==> src/rtl/debug_uart_tx_fifo.sv <==
// Debug UART transmitter with a circular transmit FIFO, a programmable baud divisor,
// 1 or 2 stop bits, sticky overflow and an end-of-frame pulse.
module debug_uart_tx_fifo #(
    parameter int DATA_BITS   = 8,
    parameter int FIFO_DEPTH  = 8,
    parameter int DIV_WIDTH   = 8,
    parameter int DEFAULT_DIV = 14
) (
    input  logic                          clk,
    input  logic                          rst,
    input  logic                          tx_wr_en,
    input  logic [DATA_BITS-1:0]          tx_wr_data,
    input  logic                          div_wr_en,
    input  logic [DIV_WIDTH-1:0]          div_wr_data,
    input  logic                          two_stop,
    input  logic                          ovf_clr,
    output logic                          uart_txd,
    output logic                          tx_busy,
    output logic                          fifo_full,
    output logic                          fifo_empty,
    output logic [$clog2(FIFO_DEPTH):0]   fifo_level,
    output logic                          overflow,
    output logic                          tx_done
);

    localparam int PTR_W = $clog2(FIFO_DEPTH);
    localparam int LVL_W = PTR_W + 1;
    localparam int BIT_W = $clog2(DATA_BITS);
    localparam logic [BIT_W-1:0] LAST_BIT   = BIT_W'(DATA_BITS - 1);
    localparam logic [LVL_W-1:0] FULL_LEVEL = LVL_W'(FIFO_DEPTH);

    typedef enum logic [1:0] {
        IDLE,
        START,
        DATA,
        STOP
    } state_t;

    logic [DATA_BITS-1:0] mem [FIFO_DEPTH];
    logic [PTR_W-1:0]     wr_ptr;
    logic [PTR_W-1:0]     rd_ptr;
    logic [LVL_W-1:0]     level_q;
    logic                 ovf_q;
    logic [DIV_WIDTH-1:0] div_q;

    state_t               state;
    state_t               state_next;
    logic [DIV_WIDTH-1:0] baud_cnt;
    logic [BIT_W-1:0]     bit_idx;
    logic                 stop_cnt;
    logic [DATA_BITS-1:0] shreg;
    logic                 two_stop_q;
    logic                 txd_q;
    logic                 done_q;

    logic                 push_ok;
    logic                 pop;
    logic                 bit_end;
    logic                 reload;
    logic                 shift;
    logic                 bit_inc;
    logic                 bit_clr;
    logic                 stop_set;
    logic                 txd_next;
    logic                 done_next;

    assign fifo_empty = (level_q == '0);
    assign fifo_full  = (level_q == FULL_LEVEL);
    assign fifo_level = level_q;
    assign overflow   = ovf_q;
    assign uart_txd   = txd_q;
    assign tx_done    = done_q;
    assign tx_busy    = (state != IDLE) || !fifo_empty;

    // Fullness is the registered value, so a push into a full FIFO drops even if a pop frees a slot.
    assign push_ok = tx_wr_en && !fifo_full;
    assign bit_end = (baud_cnt == '0);

    always_ff @(posedge clk) begin
        if (push_ok) begin
            mem[wr_ptr] <= tx_wr_data;
        end
    end

    always_ff @(posedge clk or posedge rst) begin
        if (rst) begin
            wr_ptr  <= '0;
            rd_ptr  <= '0;
            level_q <= '0;
            ovf_q   <= 1'b0;
        end else begin
            if (push_ok) begin
                wr_ptr <= wr_ptr + PTR_W'(1);
            end
            if (pop) begin
                rd_ptr <= rd_ptr + PTR_W'(1);
            end
            if (push_ok && !pop) begin
                level_q <= level_q + LVL_W'(1);
            end else if (pop && !push_ok) begin
                level_q <= level_q - LVL_W'(1);
            end
            if (tx_wr_en && fifo_full) begin
                ovf_q <= 1'b1;
            end else if (ovf_clr) begin
                ovf_q <= 1'b0;
            end
        end
    end

    always_ff @(posedge clk or posedge rst) begin
        if (rst) begin
            div_q <= DIV_WIDTH'(DEFAULT_DIV);
        end else if (div_wr_en) begin
            div_q <= (div_wr_data < DIV_WIDTH'(2)) ? DIV_WIDTH'(2) : div_wr_data;
        end
    end

    always_ff @(posedge clk or posedge rst) begin
        if (rst) begin
            state <= IDLE;
        end else begin
            state <= state_next;
        end
    end

    // Bit timing: the counter reloads only at bit boundaries, so divisor writes take effect on the next bit.
    always_ff @(posedge clk or posedge rst) begin
        if (rst) begin
            baud_cnt   <= '0;
            bit_idx    <= '0;
            stop_cnt   <= 1'b0;
            shreg      <= '0;
            two_stop_q <= 1'b0;
            txd_q      <= 1'b1;
            done_q     <= 1'b0;
        end else begin
            txd_q  <= txd_next;
            done_q <= done_next;
            if (reload) begin
                baud_cnt <= div_q - DIV_WIDTH'(1);
            end else if (!bit_end) begin
                baud_cnt <= baud_cnt - DIV_WIDTH'(1);
            end
            if (pop) begin
                shreg      <= mem[rd_ptr];
                two_stop_q <= two_stop;
                stop_cnt   <= 1'b0;
            end else begin
                if (shift) begin
                    shreg <= shreg >> 1;
                end
                if (stop_set) begin
                    stop_cnt <= 1'b1;
                end
            end
            if (bit_clr) begin
                bit_idx <= '0;
            end else if (bit_inc) begin
                bit_idx <= bit_idx + BIT_W'(1);
            end
        end
    end

    // Next-state logic also decides the line level for the following clock, keeping uart_txd registered.
    always_comb begin
        state_next = state;
        pop        = 1'b0;
        reload     = 1'b0;
        shift      = 1'b0;
        bit_inc    = 1'b0;
        bit_clr    = 1'b0;
        stop_set   = 1'b0;
        txd_next   = txd_q;
        done_next  = 1'b0;
        case (state)
            IDLE: begin
                txd_next = 1'b1;
                if (!fifo_empty) begin
                    pop        = 1'b1;
                    reload     = 1'b1;
                    txd_next   = 1'b0;
                    state_next = START;
                end
            end
            START: begin
                if (bit_end) begin
                    reload     = 1'b1;
                    shift      = 1'b1;
                    bit_clr    = 1'b1;
                    txd_next   = shreg[0];
                    state_next = DATA;
                end
            end
            DATA: begin
                if (bit_end) begin
                    reload = 1'b1;
                    if (bit_idx == LAST_BIT) begin
                        txd_next   = 1'b1;
                        state_next = STOP;
                    end else begin
                        txd_next = shreg[0];
                        shift    = 1'b1;
                        bit_inc  = 1'b1;
                    end
                end
            end
            STOP: begin
                done_next = (baud_cnt == DIV_WIDTH'(1)) && (!two_stop_q || stop_cnt);
                if (bit_end) begin
                    if (two_stop_q && !stop_cnt) begin
                        stop_set = 1'b1;
                        reload   = 1'b1;
                    end else if (!fifo_empty) begin
                        pop        = 1'b1;
                        reload     = 1'b1;
                        txd_next   = 1'b0;
                        state_next = START;
                    end else begin
                        txd_next   = 1'b1;
                        state_next = IDLE;
                    end
                end
            end
            default: begin
                txd_next   = 1'b1;
                state_next = IDLE;
            end
        endcase
    end

endmodule
==> config.mk <==
export PLATFORM = ihp-sg13g2
export DESIGN_NAME = debug_uart_tx_fifo
export DESIGN_NICKNAME = d
export VERILOG_FILES = /design/src/rtl/debug_uart_tx_fifo.sv
export SDC_FILE = /design/constraint.sdc
export NUM_CORES = 1
export LEC_CHECK = 0
export BUFFER_PORTS_ARGS = -buffer_cell sg13g2_buf_4
export CAP_MARGIN = 10
export CELL_PAD_IN_SITES_DETAIL_PLACEMENT = 0
export CELL_PAD_IN_SITES_GLOBAL_PLACEMENT = 1
export CORE_AREA = 20 20 160 163
export CTS_CLUSTER_DIAMETER = 200
export CTS_CLUSTER_SIZE = 8
export DETAILED_ROUTE_END_ITERATION = 6
export DIE_AREA = 0 0 180 183
export GPL_ROUTABILITY_DRIVEN = 0
export PLACE_DENSITY_LB_ADDON = 0.1
export SYNTH_ARGS = -nofsm -noshare
export SYNTH_HDL_FRONTEND = slang
export SYNTH_SLANG_ARGS = --single-unit
==> constraint.sdc <==
create_clock -name clk -period 1.5 [get_ports clk]
set_input_delay 0 -clock clk [delete_from_list [all_inputs] [get_ports clk]]
set_output_delay 0 -clock clk [all_outputs]
set_load 0.01 [all_outputs]
Yosys cells after proc, flatten, opt, wreduce, memory -nomap -nowiden
Memories as Yosys holds them, arrays and structs flattened.
Index checks and enable logic that the tools add are counted.
Storage, ports and cells
  register bits after elaboration: 44
  memory bits (writable): 64
  output and inout port bits: 10
  memories: 1
Operators by class
  $add $sub $neg: 7
  magnitude comparators: 1
  equal/unequal tests: 13
  mux-type cells: 47
  reductions and logical operators: 26
Memory list
  mem: depth 8, bits a word 8, read ports 1, clocked after Yosys merged registers in 0, write ports 1, RTL line 39  | logic [DATA_BITS-1:0] mem [FIFO_DEPTH];
Operators with widths (number)
  8-bit two-way mux: 5
  1-bit two-way mux: 27
  8-bit by 1-bit subtractor with 8-bit output, second input constant: 2
  2-bit two-way mux: 6
  2-bit inequality test, second input constant: 6
  2-bit nonzero test: 6
  3-bit by 1-bit adder with 3-bit output, second input constant: 3
  8-bit by 1-bit equality test with 1-bit output, second input constant: 1
  8-bit zero test: 1
  8-bit by 2-bit < comparator with 1-bit output, second input constant: 1
  4-bit two-way mux: 2
  2-bit one-hot mux with 4 select lines: 1
  1-bit logical AND: 6
  1-bit zero test: 6
  3-bit two-way mux: 2
  6-bit AND reduction: 1
  4-bit by 1-bit adder with 4-bit output, second input constant: 1
  2-bit equality test, second input constant: 2
  4-bit equality test, second input constant: 1
  4-bit zero test: 1
  1-bit one-hot mux with 2 select lines: 2
  1-bit one-hot mux with 4 select lines: 1
  4-bit AND reduction: 1
  4-bit by 1-bit subtractor with 4-bit output, second input constant: 1
  other kinds (7): 8

Depth between registers and ports, before layout
Gate-level depths: netlist (run 1).
  word-level depth: 8
  mapped depth: 9
  gate-level depth less buffers: 7

Least setup slack after synthesis (run 1)
No wires, ideal clock.
  path kind: flip-flop to flip-flop
  start point: reg baud_cnt[0]
  end point: reg shreg[0]
  library setup time: 0.122 ns
  data arrival time: 1.239 ns
  data required time: 1.378 ns
  path slack: 0.139 ns
  stages on the path, launching flop included: 9
  buffers on the path: 4
  path through: dfrbpq_1 -> buf_8 -> or4_1 -> buf_4 -> or4_1 -> buf_4 -> a21oi_2 -> buf_8 -> mux2_1
On the way
  cells in the longest elaborated chain, start to end: 4
  elaborated cells on any way between the ends: 8
  those cells by class: 6 x mux; 2 x reduce/logical
Ends and longest elaborated chain
  from (decl): RTL line 48  | logic [DIV_WIDTH-1:0] baud_cnt;
  from (signal assigned): RTL line 141  | baud_cnt <= div_q - DIV_WIDTH'(1);
  from (signal assigned): RTL line 143  | baud_cnt <= baud_cnt - DIV_WIDTH'(1);
  8-bit zero test (*): RTL line 77  | assign bit_end = (baud_cnt == '0);
  1-bit two-way mux, on equally long branches: RTL line 210, 187, 196
  1-bit one-hot mux with 2 select lines: RTL line 176  | case (state)
  8-bit two-way mux / 2-bit nonzero test (equally long branches)
  to (signal assigned): RTL line 146  | shreg <= mem[rd_ptr];
  to (signal assigned): RTL line 151  | shreg <= shreg >> 1;
  to (decl): RTL line 51  | logic [DATA_BITS-1:0] shreg;
Every way passes the cells marked *; elsewhere a longest branch is shown, timed or not.
A chain may end at the register's enable or synchronous reset.

Final worst setup path (run 1)
  start point: reg baud_cnt[4]
  end point: reg shreg[2]
Same word-level chain as after synthesis.

==> results of run 1 <==
-- path summary, 6_finish.rpt --
kind                             startpoint  endpoint  slack, ns  depth (start not counted)
worst max-delay path            baud_cnt[4]  shreg[2]       0.08                          6
worst min-delay path                    rst  div_q[7]       0.02                          2
worst max register to register  baud_cnt[4]  shreg[2]       0.08                          6
worst min register to register     shreg[7]  shreg[7]       0.30                          2
max in group asynchronous               rst  stop_cnt       1.01                          4
min in group clk                  div_wr_en  div_q[3]       0.07                          3
-- area by class of cell --
type | instances | area share, %
clock buffer | 17 | 6.37
clock inverter | 4 | 0.185
inverter | 13 | 0.647
multi-input combinational | 271 | 34.2
sequential | 108 | 45.0
tie | 64 | 3.95
timing repair buffer | 92 | 9.73
-- registers in the layout (all words and copies together) (netlist names) --
register,flops
baud_cnt,8
bit_idx,3
div_q,8
fifo_level,4
mem,64
overflow,1
rd_ptr,3
shreg,8
state,2
stop_cnt,1
two_stop_q,1
tx_done,1
uart_txd,1
wr_ptr,3
-- per-layer routing --
layer | part of all wire [%] | vias up
Metal1 | - | 1832
Metal2 | 56 | 1551
Metal3 | 42 | 37
Metal4 | 1.4 | 0
Metal5 | 0 | -
-- where the power goes --
group	switching [mW]	total, mW	internal [mW]
registers	0.509	6.13	5.62
clock network	0.810	2.42	1.60
logic	1.05	2.87	1.82
-- critical path, stage by stage, from the launching register on --
cell and delay, ns:
dfrbpq_1 0.21, or4_2 0.28, or4_1 0.30, a21oi_2 0.12, buf_8 0.10, buf_1 0.12
mux2_1 0.18
-- repair_timing --
item,4_1_cts,5_1_grt
endpoints found under the hold margin,75,0
hold buffers,24,0
gates resized for setup,0,2
setup endpoints to repair,0,2
-- synthesized netlist by cell type (all sizes together) (5+ instances only) --
cell / number / share of area (%)
mux2: 97 / 18
nand2: 17 / 1.3
xnor2: 17 / 2.5
o21ai: 9 / 0.84
inv: 13 / 0.78
nor2b: 5 / 0.50
nor3: 11 / 1.1
nor4: 6 / 0.78
nand3: 8 / 0.74
nor2: 25 / 1.9
and2: 7 / 0.65
mux4: 16 / 6.2
a21oi: 15 / 1.5
dfrbpq: 108 / 54
nand3b: 6 / 0.78
a21o: 5 / 0.65
nand2b: 6 / 0.56
buf: 36 / 3.8
a22oi: 5 / 0.56
-- cells by family after synthesis --
kind of cell	after synthesis
buffers and inverters	49
AND/OR/NAND/NOR	100
flip-flops	108
XOR/XNOR	20
other	1
multiplexers	113
AO/OA/AOI/OAI	38
==> impl_results.md, run 1 <==
- Highest Clock Rate: roughly 0.7 GHz
- CTS tree: done
- Ant. Diodes: 0
- Post-synth cell types: 40
- Type of the tightest min-delay check: input pin to async pin
- Post-Syn Area: around 10000 sq um
- GRT overflow: 0
- Die W: 180 microns
- Commonest non-fill, non-tap cell in the layout: dfrbpq_1
- Max-fanout violation count: 1
- WP data arrival: around 1.6 ns
- Ys Warns: 1
- GRT Total Usage: 6.40%
- Finished layout cell area: ~12000 sq um
- Pwr Total: between 10 and 15 mW
- Final worst-path cycle share: a little over nine tenths
- Routed WL per cell: ~26 microns
- Vias per Instance: about 6.0
- Final WL: about 15000 microns
- Buffers added on ports: 31
- Mapped Cells: around 430
- Fillcell total: about 900
- Metal3 Wirelength: approximately 6400 microns
- Final-report hold violation count: 0
- CTS H-tree lvls: 4
- Critical path class: flop to flop
- Maximum vdd drop: ~18000 uV
- P_leak: between 500 and 600 nW
- First-pass GRT wire length: approximately 24000 microns
- Area after DPL: roughly 11000 sq um
- Metal2 usage: between 10% and 20%
- Final hold slack: about 0.023 ns
- Gr busiest metal: Metal2
- XOR/XNOR share of the synthesized area: a little under 3%
- CP required: 1.67 ns
- Failing checks: max-fanout violations
- Largest net degree at the start of global routing: 17
- Area grow syn2layout: 20.6%
- Status: finished with violations
- Place WS: roughly 0.08 ns
- FF+latch count, synth: approximately 110
- Post-synthesis mux area share: approximately a quarter
- Final setup vio count: 0
- Initial DRC count: 135
- Peak fanout along the critical path: 8
- Metal3 Use GR: between 10% and 20%
- Hpwl dp: ~11000 microns
- TritonRoute pass-1 iters: 4
- Pwr per Cell Area: 970 nW/um^2
- Total CTS buffers: 17
- Share of post-route cells with drive strength above 1: approximately 14%
- Die area: roughly 33000 sq um
- Clk Latency, worst-skew pair: around 0.31 ns
- Fin Setup TNS: 0 ns
- Reg clk slew, reported paths: 0.03 ns
- Tap Count: 0
- Initial core utilization: around 50%
- Area of the multi-input gates: 4020 sq um
- Simple-gate share of the synthesized area: 9.52%
- Max Cap Viol: 0
- CTS Buffer Depth: 2
- Post-synthesis compound-gate area fraction: under 10%
- Setup ws final: between 0.07 and 0.08 ns
- Primary FF master, synth: dfrbpq_1
- Placed Instances: 524
- Final #Nets: 589
- CTS sink count: 108
- Syn avg cell area: 22.7 sq um
- Most frequent cells in the layout: dfrbpq_1, mux2_1, tiehi
- DRC viols: 0
- Via Count: roughly 3400
- Skew final: 0.0242 ns
- FF+latch area: between 5000 and 6000 sq um
- GR Util Metal4: 0.0967%
- Sequential area share after synthesis: 54.2%
- Slew @ Worst Pin: around 0.43 ns
- Post-route insts no fill: about 570
- Rows: 37
- Metal4 wire length: ~210 microns
- Max Slew Vio Count: 0
- Die Y: 183 microns
- Unrepaired setup endpoints after global routing: false
- CTS root buf: buf_8
- Vias in the first global route: around 3700
- Crit. End Element: flop
- Setup bufs post-CTS: 0
- Crit path time final: ~1.4 ns
- Final core utilization: about three fifths
- Core area: 19500 sq um
- Antenna violations before repair: 0
- Largest family of logic cells by synthesized area: multiplexers
- Final ANT Viol Nets: 0
- CP Launch Type: flop
- Metal2 Wirelength: around 8400 microns
- Max-slew headroom: between 80 and 90%
- IO Count: 32
(Power assumes the default switching activity.)
==> run 2, diff against run 1 <==
--- a/config.mk
+++ b/config.mk
@@ -5,15 +5,16 @@
 export SDC_FILE = /design/constraint.sdc
 export NUM_CORES = 1
 export LEC_CHECK = 0
+export ABC_AREA = 1
 export BUFFER_PORTS_ARGS = -buffer_cell sg13g2_buf_4
 export CAP_MARGIN = 10
 export CELL_PAD_IN_SITES_DETAIL_PLACEMENT = 0
 export CELL_PAD_IN_SITES_GLOBAL_PLACEMENT = 1
-export CORE_AREA = 20 20 160 163
+export CORE_AREA = 20 20 162 165
 export CTS_CLUSTER_DIAMETER = 200
 export CTS_CLUSTER_SIZE = 8
 export DETAILED_ROUTE_END_ITERATION = 6
-export DIE_AREA = 0 0 180 183
+export DIE_AREA = 0 0 182 185
 export GPL_ROUTABILITY_DRIVEN = 0
 export PLACE_DENSITY_LB_ADDON = 0.1
 export SYNTH_ARGS = -nofsm -noshare
==> impl_results.md, run 2 <==
- Final ANT Viol Nets: 0 (unchanged)
- Max Slew Vio Count: 0 (unchanged)
- Metal2 Wirelength: 9890 microns (was 8400 microns)
- CTS sink count: 108 (unchanged)
- FF-to-FF Start: baud_cnt[0] (was baud_cnt[4])
- Cell accounting for the most synthesized area: dfrbpq_1 (unchanged)
- Area of the multi-input gates: 3430 sq um (was 4020 sq um)
- Routed WL per cell: 23.0 microns (was 26.3 microns)
- CP most frequent cell: nand2_2
- Count leader, synth: dfrbpq_1 (unchanged)
- Fillcell total: 1045 (was 920)
- Failing checks: max-fanout violations (unchanged)
- Highest Clock Rate: 0.730 GHz (was 0.703 GHz)
- Ant. Diodes: 0 (unchanged)
- Tap Count: 0 (unchanged)
- Top cell type's share of synthesized area: 56.1% (was 54.2%)
- FF-to-FF End: fifo_level[1] (was shreg[2])
- Max reg flops: 64 (unchanged)
- Worst path max stage delay: 0.22 ns (was 0.30 ns)
- Final core utilization: 59.1% (was 60.2%)
- Final WL: 17000 microns (was 15000 microns)
- Most frequent cells in the layout: dfrbpq_1, inv_1, o21ai_1 (was dfrbpq_1, mux2_1, tiehi)
- CTS H-tree lvls: 4 (unchanged)
- IO Count: 32 (unchanged)
- Pwr per Cell Area: 971 nW/um^2 (was 970 nW/um^2)
- Setup ws final: 0.130 ns (was 0.0780 ns)
- Pwr Total: 11.4 mW (about the same)
- Total CTS buffers: 17 (unchanged)
- Die Y: 185 microns (was 183 microns)
- CP cell instances: nor2_2 -> nand2_2 -> nor2_2 -> nand2_2 -> nand2_2 -> nand2_2 -> inv_1 -> nand2b_1 -> nand2_2 -> nand3_1 -> o21ai_1 (was or4_2 -> or4_1 -> a21oi_2 -> buf_8 -> buf_1 -> mux2_1)
- Metal3 Wirelength: 6610 microns (was 6360 microns)
- Crit path time final: 1.37 ns (was 1.42 ns)
- Reg-to-reg slack, setup: 0.13 ns (was 0.08 ns)
- P_leak: 584 nW (was 582 nW)
- CTS Buffer Depth: 2 (unchanged)
- Final hold slack: 0.0421 ns (was 0.0226 ns)
- Rows: 37 (unchanged)
- CP Launch Type: flop (unchanged)
- Primary FF master, synth: dfrbpq_1 (unchanged)
- R2R cell count: 11 (was 6)
- Initial DRC count: 220 (was 135)
- Place WS: -0.0191 ns (was 0.0798 ns)
- Final #Nets: 761 (was 589)
- Max-fanout violation count: 1 (unchanged)
- Metal4 wire length: 518 microns (was 213 microns)
- CP required: 1.66 ns (was 1.67 ns)
- Post-Syn Area: 9430 sq um (was 9760 sq um)
- Status: finished with violations (unchanged)
- Reg power frac: 53.4% (was 53.7%)
- Share of post-route cells with drive strength above 1: 12.4% (was 14.4%)
- CTS tree: done (unchanged)
- Final worst-path cycle share: 91.3% (was 94.8%)
- Area grow syn2layout: 24.1% (was 20.6%)
- TritonRoute pass-1 iters: 4 (unchanged)
- FF+latch area: 5290 sq um (unchanged)
- Most flops, register: mem (unchanged)
- GRT overflow: 0 (unchanged)
- Clk Latency, worst-skew pair: 0.30 ns (was 0.31 ns)
- Syn avg cell area: 16.4 sq um (was 22.7 sq um)
- DRC viols: 0 (unchanged)
- Fin Setup TNS: 0 ns (unchanged)
- Vias in the first global route: 4318 (was 3719)
- CP max stage cell: dfrbpq_1 (was or4_1)
- Slew @ Worst Pin: 0.274 ns (was 0.429 ns)
- Core area: 19800 sq um (was 19500 sq um)
- Post-synth cell types: 31 (was 40)
- Initial core utilization: 47.6% (was 49.9%)
- Clk network pwr share: 21.1% (was 21.2%)
- Peak fanout along the critical path: 7 (was 8)
- FF+latch count, synth: 108 (unchanged)
- Antenna violations before repair: 0 (unchanged)
- P_int: 8.38 mW (was 9.05 mW)
- Top cells by instance count after synthesis: dfrbpq_1, inv_1, o21ai_1 (was dfrbpq_1, mux2_1, nor2_1)
- Max Cap Viol: 0 (unchanged)
- Type of the tightest min-delay check: input pin to async pin (unchanged)
- Crit. End Element: flop (unchanged)
- Ys Warns: 1 (unchanged)
- Combinational Power Share: 25.5% (was 25.1%)
- Reg clk slew, reported paths: 0.03 ns (about the same)
- Die area: 33700 sq um (was 32900 sq um)
- Commonest non-fill, non-tap cell in the layout: dfrbpq_1 (unchanged)
- Final setup vio count: 0 (unchanged)
- Switching share of power: 26.3% (was 20.8%)
- Via Count: 4242 (was 3420)
- Max-slew headroom: 89.1% (was 82.9%)
- Critical path class: flop to flop (unchanged)
- Buffers added on ports: 31 (unchanged)
- Top cells by area, synth: dfrbpq_1, o21ai_1, a21oi_1 (was dfrbpq_1, mux2_1, mux4_1)
- Die W: 182 microns (was 180 microns)
- Largest net degree at the start of global routing: 17 (unchanged)
- Sequential area share after synthesis: 56.1% (was 54.2%)
- Maximum vdd drop: 15500 uV (was 18100 uV)
- Vias per Instance: 5.72 (was 6.01)
- Final-report hold violation count: 0 (unchanged)
- Mapped Cells: 576 (was 429)
- GRT Total Usage: 7.13% (was 6.40%)
- WP data arrival: 1.53 ns (was 1.59 ns)
- CTS root buf: buf_8 (unchanged)
- Hpwl dp: 13200 microns (was 10700 microns)
- NetSw: 3.00 mW (was 2.37 mW)
- Skew final: 0.00475 ns (was 0.0242 ns)
- First-pass GRT wire length: 27400 microns (was 24000 microns)
run 2: changes by cell type after synthesis, sizes merged, moves of 10 or more:
cell	delta
a221oi	+14
a21oi	+56
mux4	-16
nor2	+32
nand2	+57
o21ai	+65
a22oi	+10
mux2	-96
inv	+64
buf	-11
run 2: cells by family after synthesis:
| family | count (synthesis) | synth area share (%) |
|---|---|---|
| xor gates and xnor gates | 10 | 1.54 |
| and+or+nand+nor | 175 | 15.8 |
| DFF | 108 | 56.1 |
| buffers and inverters | 102 | 7.64 |
| other | 1 | 0.0769 |
| AOI/OAI and AO/OA | 179 | 18.6 |
| muxes | 1 | 0.192 |
run 2: cell type report:
type,count,area share [%]
clock buffer,17,6.40
clock inverter,4,0.186
inverter,77,3.63
multi-input combinational,365,29.3
sequential,108,45.2
tie,64,3.97
timing repair buffer,106,11.3
run 2: routing by layer:
metal / vias up / share of wire, % / GRT usage, %
Metal5: - / 0 / 0
Metal4: 0 / 3.0 / 0
Metal3: 70 / 39 / 10.1
Metal2: 1885 / 58 / 19.7
Metal1: 2287 / - / -
run 2: worst max-delay path: cells and delay by family (launching register included):
family / cells / cell delay (ns)
and+or+nand+nor: 9 / 0.85
DFF: 1 / 0.22
buffers and inverters: 1 / 0.12
AOI/OAI and AO/OA: 1 / 0.05
run 2: worst max path at each step:
stage                        from  cells after the start  slack, ns             to
floorplan           fifo_level[3]                     12       0.22  fifo_level[3]
global placement    fifo_level[1]                      9       0.11      mem[5][6]
detailed placement  fifo_level[1]                      9      -0.02      mem[5][6]
CTS                 fifo_level[1]                      9       0.02      mem[2][2]
global route          baud_cnt[0]                     10     -0.001       shreg[7]
finish                baud_cnt[0]                     11       0.13  fifo_level[1]
run 2: power by group through the flow:
stage                     Sequential (mW)  Combinational, mW  Clock, mW
after floorplan                      5.96               2.03          0
after global placement               6.09               2.77          0
after detailed placement             6.10               2.85          0
after CTS                            6.08               2.92       2.45
after global routing                 6.17               3.28       2.55
final                                6.07               2.91       2.40
run 2: metrics by stage:
step	area [sq um]	std cells
after floorplan	9890	639
after global placement	10400	691
after detailed placement	10400	691
after CTS	11700	741
after global routing	11700	741
final	11700	741
run 2: timing repair:
action,CTS,global route
setup buffers,2,0
gates resized for setup,0,5
endpoints found under the setup margin,2,68
hold endpoints to repair,30,0
hold buffers,27,0
pin swaps,1,0
==> run 3, diff against run 2 <==
--- a/config.mk
+++ b/config.mk
@@ -17,6 +17,7 @@
 export DIE_AREA = 0 0 182 185
 export GPL_ROUTABILITY_DRIVEN = 0
 export PLACE_DENSITY_LB_ADDON = 0.1
+export SETUP_SLACK_MARGIN = 0.2
 export SYNTH_ARGS = -nofsm -noshare
 export SYNTH_HDL_FRONTEND = slang
 export SYNTH_SLANG_ARGS = --single-unit
==> impl_results.md, run 3 (same netlist as run 2, synthesis figures left out) <==
- CP required: 1.65 ns (was 1.66 ns)
- First-pass GRT wire length: 27800 microns (was 27400 microns)
- Tap Count: 0 (unchanged)
- Final-report hold violation count: 0 (unchanged)
- FF+latch area: 5300 sq um (was 5290 sq um)
- Ant. Diodes: 0 (unchanged)
- Routed WL per cell: 22.7 microns (was 23.0 microns)
- Most frequent cells in the layout: dfrbpq_1, o21ai_1, inv_1 (was dfrbpq_1, inv_1, o21ai_1)
- CTS H-tree lvls: 4 (unchanged)
- CP cell instances: nor2_2 -> buf_1 -> buf_1 -> buf_1 -> buf_1 -> buf_1 -> buf_1 -> buf_1 -> buf_1 -> buf_1 -> buf_1 -> buf_1 -> nand4_1 -> nor4_1 (was nor2_2 -> nand2_2 -> nor2_2 -> nand2_2 -> nand2_2 -> nand2_2 -> inv_1 -> nand2b_1 -> nand2_2 -> nand3_1 -> o21ai_1)
- Area of the multi-input gates: 3480 sq um (was 3430 sq um)
- CP Launch Type: flop (unchanged)
- Final ANT Viol Nets: 0 (unchanged)
- Initial core utilization: 47.6% (unchanged)
- Maximum vdd drop: 19500 uV (was 15500 uV)
- Antenna violations before repair: 0 (unchanged)
- Fillcell total: 1020 (was 1045)
- Final #Nets: 796 (was 761)
- P_leak: 566 nW (was 584 nW)
- CTS root buf: buf_8 (unchanged)
- Cell family with most CP delay: buffers and inverters (was simple AND/OR/NAND/NOR gates)
- Clk Latency, worst-skew pair: 0.30 ns (about the same)
- Metal3 Wirelength: 6750 microns (was 6610 microns)
- Max reg flops: 64 (unchanged)
- Unrepaired setup endpoints after global routing: true
- Rows: 37 (unchanged)
- Max Cap Viol: 0 (unchanged)
- Fin Setup TNS: 0 ns (unchanged)
- CP max stage cell: dfrbpq_2 (was dfrbpq_1)
- WP data arrival: 1.51 ns (was 1.53 ns)
- Total CTS buffers: 17 (unchanged)
- Pwr per Cell Area: 960 nW/um^2 (was 971 nW/um^2)
- Switching share of power: 26.6% (was 26.3%)
- Final hold slack: 0.0497 ns (was 0.0421 ns)
- Core area: 19800 sq um (unchanged)
- CP Launch Point: baud_cnt[2] (was baud_cnt[0])
- Hpwl dp: 13200 microns (unchanged)
- IO Count: 32 (unchanged)
- Slew @ Worst Pin: 0.225 ns (was 0.274 ns)
- Crit path time final: 1.35 ns (was 1.37 ns)
- Reg power frac: 52.5% (was 53.4%)
- Reg clk slew, reported paths: 0.03 ns (about the same)
- Max-fanout violation count: 1 (unchanged)
- Buf/Inv on CP: 11 (was 1)
- Skew final: 0.00589 ns (was 0.00475 ns)
- Type of the tightest min-delay check: input pin to async pin (unchanged)
- Most flops, register: mem (unchanged)
- Worst path max stage delay: 0.19 ns (was 0.22 ns)
- DRC viols: 0 (unchanged)
- Metal2 Wirelength: 10300 microns (was 9890 microns)
- Failing checks: max-fanout violations (unchanged)
- Vias per Instance: 5.69 (was 5.72)
- FF-to-FF Start: baud_cnt[2] (was baud_cnt[0])
- CTS Buffer Depth: 2 (unchanged)
- TritonRoute pass-1 iters: 4 (unchanged)
- Die W: 182 microns (unchanged)
- Area grow syn2layout: 28.2% (was 24.1%)
- GRT overflow: 0 (unchanged)
- Crit. End Element: flop (unchanged)
- Final WL: 17600 microns (was 17000 microns)
- Highest Clock Rate: 0.739 GHz (was 0.730 GHz)
- Max-slew headroom: 91.0% (was 89.1%)
- P_int: 8.53 mW (was 8.38 mW)
- Metal4 wire length: 585 microns (was 518 microns)
- Clk network pwr share: 20.7% (was 21.1%)
- Combinational Power Share: 26.8% (was 25.5%)
- Via Count: 4418 (was 4242)
- Share of post-route cells with drive strength above 1: 16.5% (was 12.4%)
- Critical path class: flop to flop (unchanged)
- CTS tree: done (unchanged)
- Commonest non-fill, non-tap cell in the layout: dfrbpq_1 (unchanged)
- Final setup vio count: 0 (unchanged)
- CTS sink count: 108 (unchanged)
- Die Y: 185 microns (unchanged)
- Die area: 33700 sq um (unchanged)
- Status: finished with violations (unchanged)
- Buffers added on ports: 31 (unchanged)
- Vias in the first global route: 4397 (was 4318)
- Largest net degree at the start of global routing: 17 (unchanged)
- Peak fanout along the critical path: 3 (was 7)
- Max Slew Vio Count: 0 (unchanged)
- NetSw: 3.08 mW (was 3.00 mW)
- GRT Total Usage: 7.23% (was 7.13%)
- Initial DRC count: 234 (was 220)
- CP most frequent cell: buf_1 (was nand2_2)
- Final worst-path cycle share: 90.2% (was 91.3%)
[run 3: changes by cell type in the layout (fill, tap and decap cells not counted), moves of 2 or more]
cell	delta
nor2_1	-7
dfrbpq_1	-7
inv_2	+7
nor2_2	+7
buf_4	+4
buf_1	+25
nand2_2	+2
buf_2	+5
dfrbpq_2	+7
inv_1	-7
nand2_1	-2
[run 3: final timing paths]
check,slack (ns),cells after the start,endpoint
worst max-delay path,0.15,14,tx_done
min in group clk,0.24,3,div_q[2]
worst min register to register,0.29,2,mem[0][0]
worst min-delay path,0.05,2,state[0]
worst max register to register,0.15,14,tx_done
max in group asynchronous,0.98,4,shreg[7]
[run 3: what timing repair did]
item | 4_1_cts | 5_1_grt
hold endpoints to repair | 30 | 0
setup endpoints to repair | 78 | 86
pin swaps | 7 | 8
resized for setup | 16 | 29
setup buffers | 16 | 21
hold buffers | 27 | 0
[run 3: layout make-up]
type	instances	area share (%)
repair buffers	141	13.5
clock inverters	4	0.180
inverters	77	3.62
multi-input cells	365	28.8
tie cells	64	3.84
clock buffers	17	6.20
flip-flops and latches	108	43.9
[run 3: through the flow]
step	setup slack (ns)	utilization, %	instances	power, mW	cell area [sq um]
2_1_floorplan	0.217	-	639	7.99	9890
3_3_place_gp	0.108	52.8	691	8.86	10400
3_5_place_dp	-0.0191	52.8	691	8.95	10400
4_1_cts	0.193	59.8	755	11.5	11800
5_1_grt	0.0518	61.1	776	12.2	12100
6_report	0.147	61.1	776	11.6	12100
[run 3: per-layer routing]
metal   up-vias  share of wire (%)  GRT usage [%]
Metal1     2360                  -              -
Metal2     1984                 58           20.0
Metal3       74                 38           10.2
Metal4        0                3.3              0
Metal5        -                  0              0
[run 3: power groups by stage]
stage          Clock (mW)  Sequential [mW]  Combinational, mW
3_5_place_dp            0             6.10               2.85
3_3_place_gp            0             6.09               2.77
4_1_cts              2.45             6.09               3.00
2_1_floorplan           0             5.96               2.03
5_1_grt              2.55             6.19               3.50
6_report             2.40             6.10               3.11
